### src/rtl/width_16to8.sv
// Downsizing width converter: splits each IN_W-bit word into IN_W/OUT_W beats,
// with valid/ready on both sides and bubble-free streaming of back-to-back words.
module width_16to8 #(
    parameter int IN_W      = 16,
    parameter int OUT_W     = 8,
    parameter bit MSB_FIRST = 1'b1
) (
    input  logic             clk,
    input  logic             rst_n,
    input  logic             valid_in,
    output logic             ready_in,
    input  logic [IN_W-1:0]  data_in,
    output logic             valid_out,
    input  logic             ready_out,
    output logic [OUT_W-1:0] data_out,
    output logic             last_out
);
    localparam int RATIO = IN_W / OUT_W;
    localparam int CNT_W = (RATIO > 1) ? $clog2(RATIO) : 1;
    localparam logic [CNT_W-1:0] LAST_CNT = CNT_W'(RATIO - 1);

    typedef enum logic {
        IDLE = 1'b0,
        SEND = 1'b1
    } state_t;

    state_t           state;
    logic [IN_W-1:0]  sh;
    logic [CNT_W-1:0] cnt;
    logic             in_fire;
    logic             out_fire;

    assign valid_out = (state == SEND);
    assign last_out  = valid_out && (cnt == LAST_CNT);
    assign data_out  = MSB_FIRST ? sh[IN_W-1 -: OUT_W] : sh[OUT_W-1:0];
    // ready_out feeds ready_in directly so a new word can load as the last beat leaves
    assign ready_in  = !valid_out || (last_out && ready_out);
    assign in_fire   = valid_in && ready_in;
    assign out_fire  = valid_out && ready_out;

    always_ff @(posedge clk or negedge rst_n) begin
        if (!rst_n) begin
            state <= IDLE;
            sh    <= '0;
            cnt   <= '0;
        end else begin
            case (state)
                IDLE: begin
                    if (in_fire) begin
                        sh    <= data_in;
                        cnt   <= '0;
                        state <= SEND;
                    end
                end
                SEND: begin
                    if (out_fire) begin
                        if (!last_out) begin
                            cnt <= cnt + CNT_W'(1);
                            sh  <= MSB_FIRST ? (sh << OUT_W) : (sh >> OUT_W);
                        end else if (in_fire) begin
                            sh  <= data_in;
                            cnt <= '0;
                        end else begin
                            state <= IDLE;
                        end
                    end
                end
                default: state <= IDLE;
            endcase
        end
    end
endmodule

### config.mk
export PLATFORM = asap7
export DESIGN_NAME = width_16to8
export DESIGN_NICKNAME = d
export VERILOG_FILES = /design/src/rtl/width_16to8.sv
export SDC_FILE = /design/constraint.sdc
export NUM_CORES = 1
export LEC_CHECK = 0
export BUFFER_PORTS_ARGS = -buffer_cell BUFx3_ASAP7_75t_R
export CAP_MARGIN = 10
export CORE_ASPECT_RATIO = 0.9
export CORE_MARGIN = 1
export CORE_UTILIZATION = 45
export CORNER = TC
export CTS_BUF_LIST = BUFx4_ASAP7_75t_R
export DETAILED_ROUTE_END_ITERATION = 6
export GPL_TIMING_DRIVEN = 0
export PLACE_DENSITY = 0.85
export SLEW_MARGIN = 20
export SYNTH_ARGS = -nofsm -noshare
export SYNTH_HDL_FRONTEND = slang
export SYNTH_SLANG_ARGS = --single-unit
export TNS_END_PERCENT = 10
### constraint.sdc
# times in ps, capacitances in fF
create_clock -name clk -period 200 [get_ports clk]
set_clock_uncertainty 10 [all_clocks]
set_input_delay 10 -clock clk [delete_from_list [all_inputs] [get_ports clk]]
set_output_delay 10 -clock clk [all_outputs]
set_load 2 [all_outputs]
Word-level counts from Yosys, hierarchy flattened
Cells that the tools add are included.
{"block": "classes", "add_sub_neg": 1, "n_reduce_logical": 6, "n_bitwise": 1, "eq_ne": 1, "muxes": 12}
{"op": "two-way mux 16 bit", "n": 3}
{"op": "one-hot mux 16 bit (2 select lines)", "n": 1}
{"op": "two-way mux 1 bit", "n": 6}
{"op": "logical AND 1 bit", "n": 4}
{"op": "one-hot mux 1 bit (2 select lines)", "n": 2}
{"op": "!= test 2 x 1 -> 1 bit (second input constant)", "n": 1}
{"op": "adder 1 bit (second input constant)", "n": 1}
{"op": "zero test 1 bit", "n": 1}
{"op": "logical OR 1 bit", "n": 1}
{"op": "NOT 1 bit", "n": 1}
{"block": "word_totals", "word_cells": 24, "reg_bits": 18, "out_inout_bits": 11}

Logic depth before layout (Yosys ltp)
Gate-level depths: netlist of the first run.
{"block": "logic_depth", "ltp_word": 8, "mapped_depth": 5}

Least setup slack after synthesis of the first run
No wires, ideal clock.
{"block": "synth_path", "kind": "reg-to-reg", "startpoint": "reg state (netlist: valid_out)", "endpoint": "reg sh[0]", "path_stages_with_launch": 6, "t_required_ps": 167.7, "path_slack_ps": -8.5, "t_arrival_ps": 176.1, "path_cell_list": "DFFASRHQNx1 > INVx4 > AO21x1 > BUFx6f > OAI21x1 > AO32x1"}
{"block": "synth_via", "elab_chain_len": 8}
{"element": "start, declared", "line_no": "27", "source": "state_t state;"}
{"element": "start signal, assigned", "line_no": "43", "source": "state <= IDLE;"}
{"element": "start signal, assigned", "line_no": "52", "source": "state <= SEND;"}
{"element": "start signal, assigned", "line_no": "64", "source": "state <= IDLE;"}
{"element": "logical AND 1 bit", "line_no": "34", "source": "assign last_out = valid_out && (cnt == LAST_CNT);"}
{"element": "logical AND 1 bit", "line_no": "37", "source": "assign ready_in = !valid_out || (last_out && ready_out);"}
{"element": "logical OR 1 bit", "line_no": "37"}
{"element": "logical AND 1 bit", "line_no": "38", "source": "assign in_fire = valid_in && ready_in;"}
{"element": "two-way mux 16 bit"}
{"element": "two-way mux 16 bit", "line_no": "57", "source": "if (!last_out) begin"}
{"element": "two-way mux 16 bit", "line_no": "56", "source": "if (out_fire) begin"}
{"element": "one-hot mux 16 bit (2 select lines)", "line_no": "47", "source": "case (state)"}
{"element": "end signal, assigned", "line_no": "50", "source": "sh <= data_in;"}
{"element": "end signal, assigned", "line_no": "59", "source": "sh <= MSB_FIRST ? (sh << OUT_W) : (sh >> OUT_W);"}
{"element": "end signal, assigned", "line_no": "61", "source": "sh <= data_in;"}
{"element": "end, declared", "line_no": "28", "source": "logic [IN_W-1:0] sh;"}
Several ways; a longest one is shown, not always the timed one. The select of a mux whose other input is x is not followed.
A chain may end at the register's enable or synchronous reset.

Worst setup path after layout of the first run
{"block": "layout_path", "startpoint": "reg state (netlist: valid_out)", "endpoint": "out ready_in"}
{"block": "layout_via", "elab_chain_len": 3}
{"element": "logical AND 1 bit", "line_no": "34"}
{"element": "logical AND 1 bit", "line_no": "37"}
{"element": "logical OR 1 bit (*)", "line_no": "37"}
{"element": "end, declared", "line_no": "11", "source": "output logic ready_in,"}
Every way passes the cells marked *; elsewhere a longest branch is shown, timed or not.

==> out/qor.csv, run 1 <==
metric;value;unit
hp-start;data_in[1];
multi_input_area;4.67;um2
syn-cell-area;13.4;um2
grt_max_degree;19;
fp.dieH;7.18;um
placedInstanceArea;17.9;um2
top_usage_layer;M3;
fillers;146;
synth.avg_cell_area;0.146;um2
setup_viol;18;
cp_max_fo;3;
grt_pass1_wl;542;um
cts.sinks;18;
fin_crit_sh;112;%
routed_wl;314;um
rrSetupSlack;-21;ps
cp_data_required_time;180;ps
ir_drop;0.0115;V
drtAntennaViolNets;0;
drive_above_1_share;48.9;%
total_power;512;uW
netlist_instances;92;
endpoint_kind;output port;
routed_via_density;5.50;
final_max_slew_viol_count;0;
hold_depth;4;
p_leak;0.0145;uW
grt_use_total;7.73;%
syn2layout_area_growth;57.7;%
path_cells;AO21x1 -> BUFx3 -> BUFx6f;
r2r_start;cnt;
io_pins;31;
num_rows;18;
die_x;7.76;um
crit_buf_inv;2;
hold_viol;0;
holdCritPathClass;in -> reg;
place_ws;-13.0;ps
relSlewSlack;76.6;%
wl_per_cell;1.44;um
start_util;48.3;%
r2r_end;sh[0];
dr.pass1.iters;4;
fin_area;21.2;um2
rsz0062_at_grt;yes;
vias;1199;
core_area;27.8;um2
cts.path.max_buffers;2;
pwr_density_cell;24200;nW/um2
grt_use_m4;2.80;%
synthFlopType;DFFASRHQNx1;
max_cap_viol_count;0;
dieArea;55.7;um2
clk_latency;51;ps
period_minus_slack;223;ps
grt_use_m2;14.3;%
seqCellArea;6.82;um2
post-route-worst-setup-slack;-23.1;ps
cts_max_level;1;
dpl.hpwl;206;um
critPathLaunchType;flop;
drt_iter0_markers;17;
status;finished, violations left;
diodes;0;
critical-path-max-stage-delay;78;ps
use_m3;17.7;%
final_net_count;203;
route.detailed.drc;0;
crit_slowest_cell;DFFASRHQNx1;
hold_end;sh[1];
gp_congestion;0.491;
cts_buffers;3;
violations;setup timing;
port_buffers;30;
setup_tns;-294;ps
cts-root-buf;BUFx4;
layout_commonest_cell;BUFx2;
cp_top_family;flip-flops;
synth.distinct_cells;17;
critPathKind;reg -> out;
timing.fmax;4480;MHz
async_flop_share;100;%
cts_tree;built;
ys_seq_elements;18;
mostFrequentLayoutCells;47 x BUFx2, 33 x BUFx3, 18 x INVx1, 18 x DFFASRHQNx1, 18 x TIEHIx1;
cts.clk_slew.worst_paths;21;ps
arrival;203;ps
grt_overflow;0;
ys_warn_count;1;
grt_pass1_vias;1277;
worstMarginPinSlew;75.0;ps
r2r_cells;5;
ys_seq_area_share;50.8;%
## metal layers
layer	vias to the layer above	wire length (um)
M6	0	0
M7	-	0
M1	474	-
M5	0	15
M2	629	87
M4	18	35
M3	78	176
## worst reg2reg max path, delay by kind of cell, from the launching register on
kind | cells | stage delay, ps
AOI/OAI and AO/OA | 3 | 75
buffers and inverters | 2 | 52
DFF | 1 | 66
## how the worst max path moves through the flow
stage | start | end | slack, ps | depth (start not counted)
2_1_floorplan | valid_out | sh[0] | -4 | 5
3_3_place_gp | valid_out | sh[4] | -8 | 5
3_5_place_dp | valid_out | sh[2] | -13 | 5
4_1_cts | valid_out | last_out | -20 | 3
5_1_grt | valid_out | last_out | -27 | 3
6_report | valid_out | ready_in | -23 | 3
## Yosys cell counts (2+ instances only)
master	instances	share of area (%)
AO221x1	8	8.7
OAI21x1	9	7.8
AO21x1	2	1.3
BUFx2	12	6.5
AO32x1	8	6.9
OR3x1	8	5.2
DFFASRHQNx1	18	51
INVx1	18	5.9
## final cells by class
| cell class | count | area share (%) |
|---|---|---|
| buffer | 13 | 4.96 |
| timing repair buffer | 69 | 26.2 |
| tie | 18 | 3.72 |
| sequential | 18 | 32.2 |
| multi-input combinational | 41 | 22.0 |
| clock inverter | 1 | 0.275 |
| inverter | 19 | 4.13 |
| clock buffer | 3 | 1.45 |
| tap | 36 | 4.96 |
## registers in the layout, summed over array words and instances (netlist names)
name / cells
cnt: 1
sh: 16
valid_out: 1
## per-stage QoR
stage          util [%]  hold WS, ps  cells
2_1_floorplan         -        -21.2    109
3_3_place_gp       64.2         3.61    175
3_5_place_dp       64.2         4.06    175
4_1_cts            76.1         2.11    218
5_1_grt            76.1         2.41    218
6_report           76.1         2.50    218
## logic make-up after synthesis
kind of cell	count (synthesis)	synth area share, %
flip-flops	18	50.8
other	1	0.326
AO/OA/AOI/OAI	28	25.7
XOR/XNOR	1	1.19
buffers and inverters	32	14.1
AND/OR/NAND/NOR	12	7.82
## report_power, final
group	total [uW]	leakage [uW]	switching, uW	internal (uW)
Clock	62.1	0.000409	33.6	28.5
Combinational	262	0.0111	118	144
Sequential	187	0.00302	31.2	156
Total	512	0.0145	183	329
## repair_timing
action                                  CTS  global route
gates resized for setup                   2             0
endpoints found under the setup margin   18            18
endpoints found under the hold margin    35             0
setup buffers                             2             0
hold buffers                             37             0
Power figures use the tool's default switching activity.
==> run 2: changes to the inputs <==
--- a/config.mk
+++ b/config.mk
@@ -14,7 +14,7 @@
 export CTS_BUF_LIST = BUFx4_ASAP7_75t_R
 export DETAILED_ROUTE_END_ITERATION = 6
 export GPL_TIMING_DRIVEN = 0
-export PLACE_DENSITY = 0.85
+export PLACE_DENSITY = 0.78
 export SLEW_MARGIN = 20
 export SYNTH_ARGS = -nofsm -noshare
 export SYNTH_HDL_FRONTEND = slang
==> run 2 against run 1 <==
Effect of this change: the flow still finishes with violations (setup timing); global-route usage down 0.63 points; via count up 2.2%; maximum frequency about the same; cell count up 0.92%; combinational power about the same; count of clock-buffer cells in the layout unchanged; flip-flop and latch count unchanged; routed wire length down 8.6%; sequential share of layout area down 0.26 points; non-clock buffer count up 2; register-to-register slack about the same; worst setup slack worse by 0.16 ps; largest power group unchanged; highest routed layer unchanged.
==> out/qor.csv, run 2 (synthesis gave the netlist of run 1 again) <==
metric;value;unit;change
gp_congestion;0.475;;-3.2%
cts_tree;built;;
max_cap_viol_count;0;;unchanged
cts-root-buf;BUFx4;;
grt_use_total;7.10;%;-0.63 points
diodes;0;;unchanged
worstMarginPinSlew;78.2;ps;+3.19 ps
wl_per_cell;1.30;um;-9.4%
routed_via_density;5.57;;+1.2%
power_frac_seq;36.1;%;-0.5 points
critPathLaunchType;flop;;
crit_buf_inv;3;;+1
switching_share;35.5;%;-0.25 points
grt_max_degree;19;;unchanged
seqCellArea;6.82;um2;unchanged
dr.pass1.iters;4;;unchanged
clk_latency;51;ps;about the same
r2r_cells;6;;+1
relSlewSlack;75.6;%;-1.0 points
holdCritPathClass;in -> reg;;
largest_reg_flops;16;;unchanged
r2r_end;sh[0];;
io_pins;31;;unchanged
hold_end;sh[1];;
cts.sinks;18;;unchanged
die_x;7.76;um;unchanged
cts.clk_slew.worst_paths;22;ps;about the same
drtAntennaViolNets;0;;unchanged
final_max_slew_viol_count;0;;unchanged
cp_top_family;buffers and inverters;;
fin_area;21.3;um2;+0.83%
hp-start;data_in[1];;
period_minus_slack;223;ps;+0.159 ps
timing.fmax;4480;MHz;about the same
endpoint_kind;output port;;
power_frac_clock;12.3;%;+0.2 points
critical-path-max-stage-delay;63;ps;-15 ps
pwr_density_cell;24100;nW/um2;-0.32%
path_cells;BUFx3 -> AO21x1 -> BUFx3 -> BUFx6f;;
r2r_start;valid_out;;
setup_viol;18;;unchanged
combPwrFrac;51.6;%;+0.4 points
fillers;122;;-16%
rrSetupSlack;-21;ps;about the same
routed_wl;287;um;-8.6%
num_rows;18;;unchanged
p_int;332;uW;+0.89%
hold_viol;0;;unchanged
critPathMostFrequentCell;BUFx3;;
grt_pass1_wl;507;um;-6.5%
ir_drop;0.0110;V;-3.8%
grt_overflow;0;;unchanged
final_net_count;205;;+0.99%
multi_input_area;4.67;um2;unchanged
rsz0062_at_grt;yes;;
p_leak;0.0148;uW;+1.8%
fin_util;76.7;%;+0.63 points
violations;setup timing;;
port_buffers;30;;unchanged
status;finished, violations left;;
p_sw;182;uW;-0.18%
dpl.hpwl;197;um;-4.2%
cts.path.max_buffers;2;;unchanged
cp_max_fo;2;;-1
vias;1225;;+2.2%
layout_commonest_cell;BUFx2;;
start_util;48.3;%;unchanged
cp_data_required_time;180;ps;about the same
fin_crit_sh;112;%;about the same
critPathKind;reg -> out;;
crit_slowest_cell;DFFASRHQNx1;;
mostFrequentLayoutCells;47 x BUFx2, 35 x BUFx3, 18 x INVx1, 18 x DFFASRHQNx1, 18 x TIEHIx1;;
drt_iter0_markers;28;;+11
core_area;27.8;um2;unchanged
cp.depth;4;;+1
post-route-worst-setup-slack;-23.2;ps;-0.159 ps
syn2layout_area_growth;59.0;%;
cts_buffers;3;;unchanged
arrival;203;ps;about the same
grt_pass1_vias;1164;;-8.8%
route.detailed.drc;0;;unchanged
drive_above_1_share;49.5;%;+0.56 points
hold_depth;4;;unchanged
largest_register;sh;;
fp.dieH;7.18;um;unchanged
placedInstanceArea;17.9;um2;unchanged
cts_max_level;1;;unchanged
dieArea;55.7;um2;unchanged
==> run 2: cell types whose count changed in the layout (fill, tap and decap cells not counted) <==
cell / delta
BUFx3: +2
==> run 2: through the flow <==
stage	total power (uW)	worst slack [ps]	instances	hold WS, ps	TNS, ps
2_1_floorplan	354	-4.31	109	-21.2	-34.5
3_3_place_gp	420	-8.60	175	4.39	-107
3_5_place_dp	425	-12.8	175	4.32	-157
4_1_cts	508	-23.1	219	2.63	-252
5_1_grt	532	-27.0	220	2.78	-346
6_report	514	-23.2	220	2.43	-270
==> run 2: what timing repair did <==
action / CTS / global route
resized for setup: 1 / 1
hold endpoints to repair: 35 / 0
setup buffers: 3 / 1
setup endpoints to repair: 18 / 18
hold buffers: 37 / 0
==> run 2: power by group through the flow <==
stage	combinational, uW	clock (uW)	sequential [uW]
after floorplan	165	0	190
after global placement	229	0	191
after detailed placement	232	0	193
after CTS	260	62.2	186
after global routing	278	65.6	189
final	265	63.1	186
==> run 2: tightest hold or removal path, cell delays in order <==
cell and delay, ps:
BUFx2 15, BUFx3 16, BUFx2 17, AO32x1 23
==> run 2: layout make-up <==
class	instances	area share, %
clock inverters	1	0.273
tie cells	18	3.69
multi-input cells	41	21.9
flip-flops and latches	18	32.0
plain buffers	13	4.92
inverters	19	4.10
clock buffers	3	1.43
well taps	36	4.92
repair buffers	71	26.8
==> run 2: how the worst max path moves through the flow <==
stage               slack, ps      start       end
floorplan                  -4  valid_out     sh[0]
detailed placement        -13  valid_out     sh[2]
CTS                       -23  valid_out     sh[4]
finish                    -23  valid_out  ready_in
global placement           -9  valid_out     sh[6]
global route              -27  valid_out  ready_in
==> run 2: layer usage <==
| metal | share of wire, % | wire length [um] | track usage (%) |
|---|---|---|---|
| M7 | 0 | 0 | 0 |
| M2 | 30 | 87 | 13.3 |
| M3 | 52 | 148 | 15.7 |
| M6 | 0 | 0 | 0 |
| M5 | 5.6 | 16 | 2.69 |
| M4 | 12 | 35 | 3.03 |
==> run 3: changes to the inputs <==
--- a/config.mk
+++ b/config.mk
@@ -11,10 +11,10 @@
 export CORE_MARGIN = 1
 export CORE_UTILIZATION = 45
 export CORNER = TC
-export CTS_BUF_LIST = BUFx4_ASAP7_75t_R
+export CTS_BUF_LIST = BUFx4_ASAP7_75t_R BUFx8_ASAP7_75t_R BUFx16f_ASAP7_75t_R
 export DETAILED_ROUTE_END_ITERATION = 6
 export GPL_TIMING_DRIVEN = 0
-export PLACE_DENSITY = 0.78
+export PLACE_DENSITY = 0.85
 export SLEW_MARGIN = 20
 export SYNTH_ARGS = -nofsm -noshare
 export SYNTH_HDL_FRONTEND = slang
==> run 3 against run 2 <==
Effect of this change: the flow still finishes with violations (setup timing); count of clock-buffer cells in the layout is 1 higher; sequential power hardly changed; via count is 2.5% higher; critical path depth is 1 lower; cell count is 0.91% lower; non-clock buffer count is 2 lower; flip-flop and latch count stayed put; sequential share of layout area is 0.088 points higher; critical path type unchanged; critical endpoint is now last_out; largest power group unchanged.
==> out/qor.csv, run 3 (synthesis gave the netlist of run 1 again) <==
metric;value;unit;change
post-route-worst-setup-slack;-22.1;ps;+1.09 ps
r2r_start;cnt;;
fp.dieH;7.18;um;unchanged
critPathLaunchType;flop;;
dp_cells;175;;unchanged
hold_depth;3;;-1
num_rows;18;;unchanged
final_net_count;203;;-0.98%
startpoint;valid_out;;
mostFrequentLayoutCells;47 x BUFx2, 33 x BUFx3, 18 x INVx1, 18 x DFFASRHQNx1, 18 x TIEHIx1;;
seqCellArea;6.82;um2;unchanged
port_buffers;30;;unchanged
cts.clk_slew.worst_paths;21;ps;about the same
routed_wl;318;um;+11%
vias;1256;;+2.5%
core_area;27.8;um2;unchanged
syn2layout_area_growth;58.5;%;
period_minus_slack;222;ps;-1.09 ps
cts.path.max_buffers;2;;unchanged
final_max_slew_viol_count;0;;unchanged
route.detailed.drc;0;;unchanged
cp_max_fo;10;;+8
grt_pass1_vias;1263;;+8.5%
timing.fmax;4500;MHz;+0.49%
path_cells;BUFx3 -> NOR2x1 -> BUFx3;;
place_ws;-13.0;ps;-0.245 ps
dieArea;55.7;um2;unchanged
start_util;48.3;%;unchanged
fin_crit_sh;111;%;-0.54 points
grt_pass1_wl;537;um;+5.9%
max_cap_viol_count;0;;unchanged
holdCritPathClass;in -> reg;;
cts.sinks;18;;unchanged
grt_use_total;7.66;%;+0.56 points
clk_latency;51;ps;about the same
drtAntennaViolNets;0;;unchanged
drt_iter0_markers;4;;-86%
cts_max_level;1;;unchanged
r2r_cells;5;;-1
cts_buffers;3;;unchanged
dr.pass1.iters;2;;-2
ir_drop;0.0122;V;+10%
grt_overflow;0;;unchanged
critPathKind;reg -> out;;
layout_commonest_cell;BUFx2;;
rrSetupSlack;-21;ps;about the same
die_x;7.76;um;unchanged
critPathMostFrequentCell;BUFx3;;
cts_tree;built;;
dpl.hpwl;206;um;+4.4%
diodes;0;;unchanged
fin_util;76.5;%;-0.21 points
endpoint_kind;output port;;
total_power;527;uW;+2.5%
relSlewSlack;76.1;%;+0.55 points
crit_buf_inv;2;;-1
worstMarginPinSlew;76.4;ps;-1.76 ps
hold_end;sh[15];;
p_leak;0.0147;uW;-0.52%
crit_slowest_cell;DFFASRHQNx1;;
largest_reg_flops;16;;unchanged
hp-start;ready_out;;
rsz0062_at_grt;yes;;
grt_max_degree;19;;unchanged
status;finished, violations left;;
stdcell_count;218;;-0.91%
largest_register;sh;;
wl_per_cell;1.46;um;+12%
io_pins;31;;unchanged
fillers;142;;+16%
violations;setup timing;;
cp_top_family;flip-flops;;
multi_input_area;4.67;um2;unchanged
drive_above_1_share;48.9;%;-0.56 points
arrival;202;ps;about the same
setup_viol;18;;unchanged
pwr_density_cell;24800;nW/um2;+2.8%
hold_viol;0;;unchanged
cts-root-buf;BUFx4;;
gp_congestion;0.491;;+3.3%
cp_data_required_time;180;ps;about the same
r2r_end;sh[0];;
routed_via_density;5.76;;+3.5%
hold_ws;3.07;ps;+0.635 ps
critical-path-max-stage-delay;76;ps;+13 ps
run 3: timing repair:
item | CTS | global route
pin swaps | 0 | 0
endpoints found under the hold margin | 35 | 0
hold buffers | 37 | 0
resized for setup | 2 | 0
setup endpoints to repair | 18 | 18
setup buffers | 2 | 0
run 3: power by group:
group	internal [uW]	switching (uW)	total (uW)	leakage, uW
sequential	156	31.4	188	0.00302
combinational	144	118	262	0.0111
clock	43.8	33.4	77.3	0.000597
run 3: area by class of cell:
cell class	instances	area share [%]
Tie cell	18	3.70
Inverter	19	4.11
Clock buffer	4	2.26
Tap cell	36	4.93
Buffer	13	4.93
Multi-Input combinational cell	41	21.9
Sequential cell	18	32.1
Timing Repair Buffer	69	26.1
run 3: stage by stage:
step                TNS, ps  cell area (um2)
floorplan             -34.5             14.2
global placement       -104             17.9
detailed placement     -162             17.9
CTS                    -208             21.3
global route           -368             21.3
finish                 -292             21.3
run 3: metal layers:
layer  vias to the layer above  wire, um  track usage [%]
M1                         474         -                -
M2                         685        89             14.0
M3                          79       179             18.0
M4                          18        34             2.50
M5                           0        14             2.69
M6                           0         0                0
M7                           -         0                0
run 3: worst max-delay path by stage:
stage,end,slack [ps],cells past startpoint
2_1_floorplan,sh[0],-4,5
3_3_place_gp,sh[4],-8,5
3_5_place_dp,sh[2],-13,5
4_1_cts,last_out,-19,3
5_1_grt,last_out,-26,3
6_report,last_out,-22,3
run 3: worst reg2reg max path: cells and delay by family (launching register included):
family                 cells  stage delay, ps
buffers and inverters      2              52
AO/OA/AOI/OAI              3              76
flip-flops                 1              66
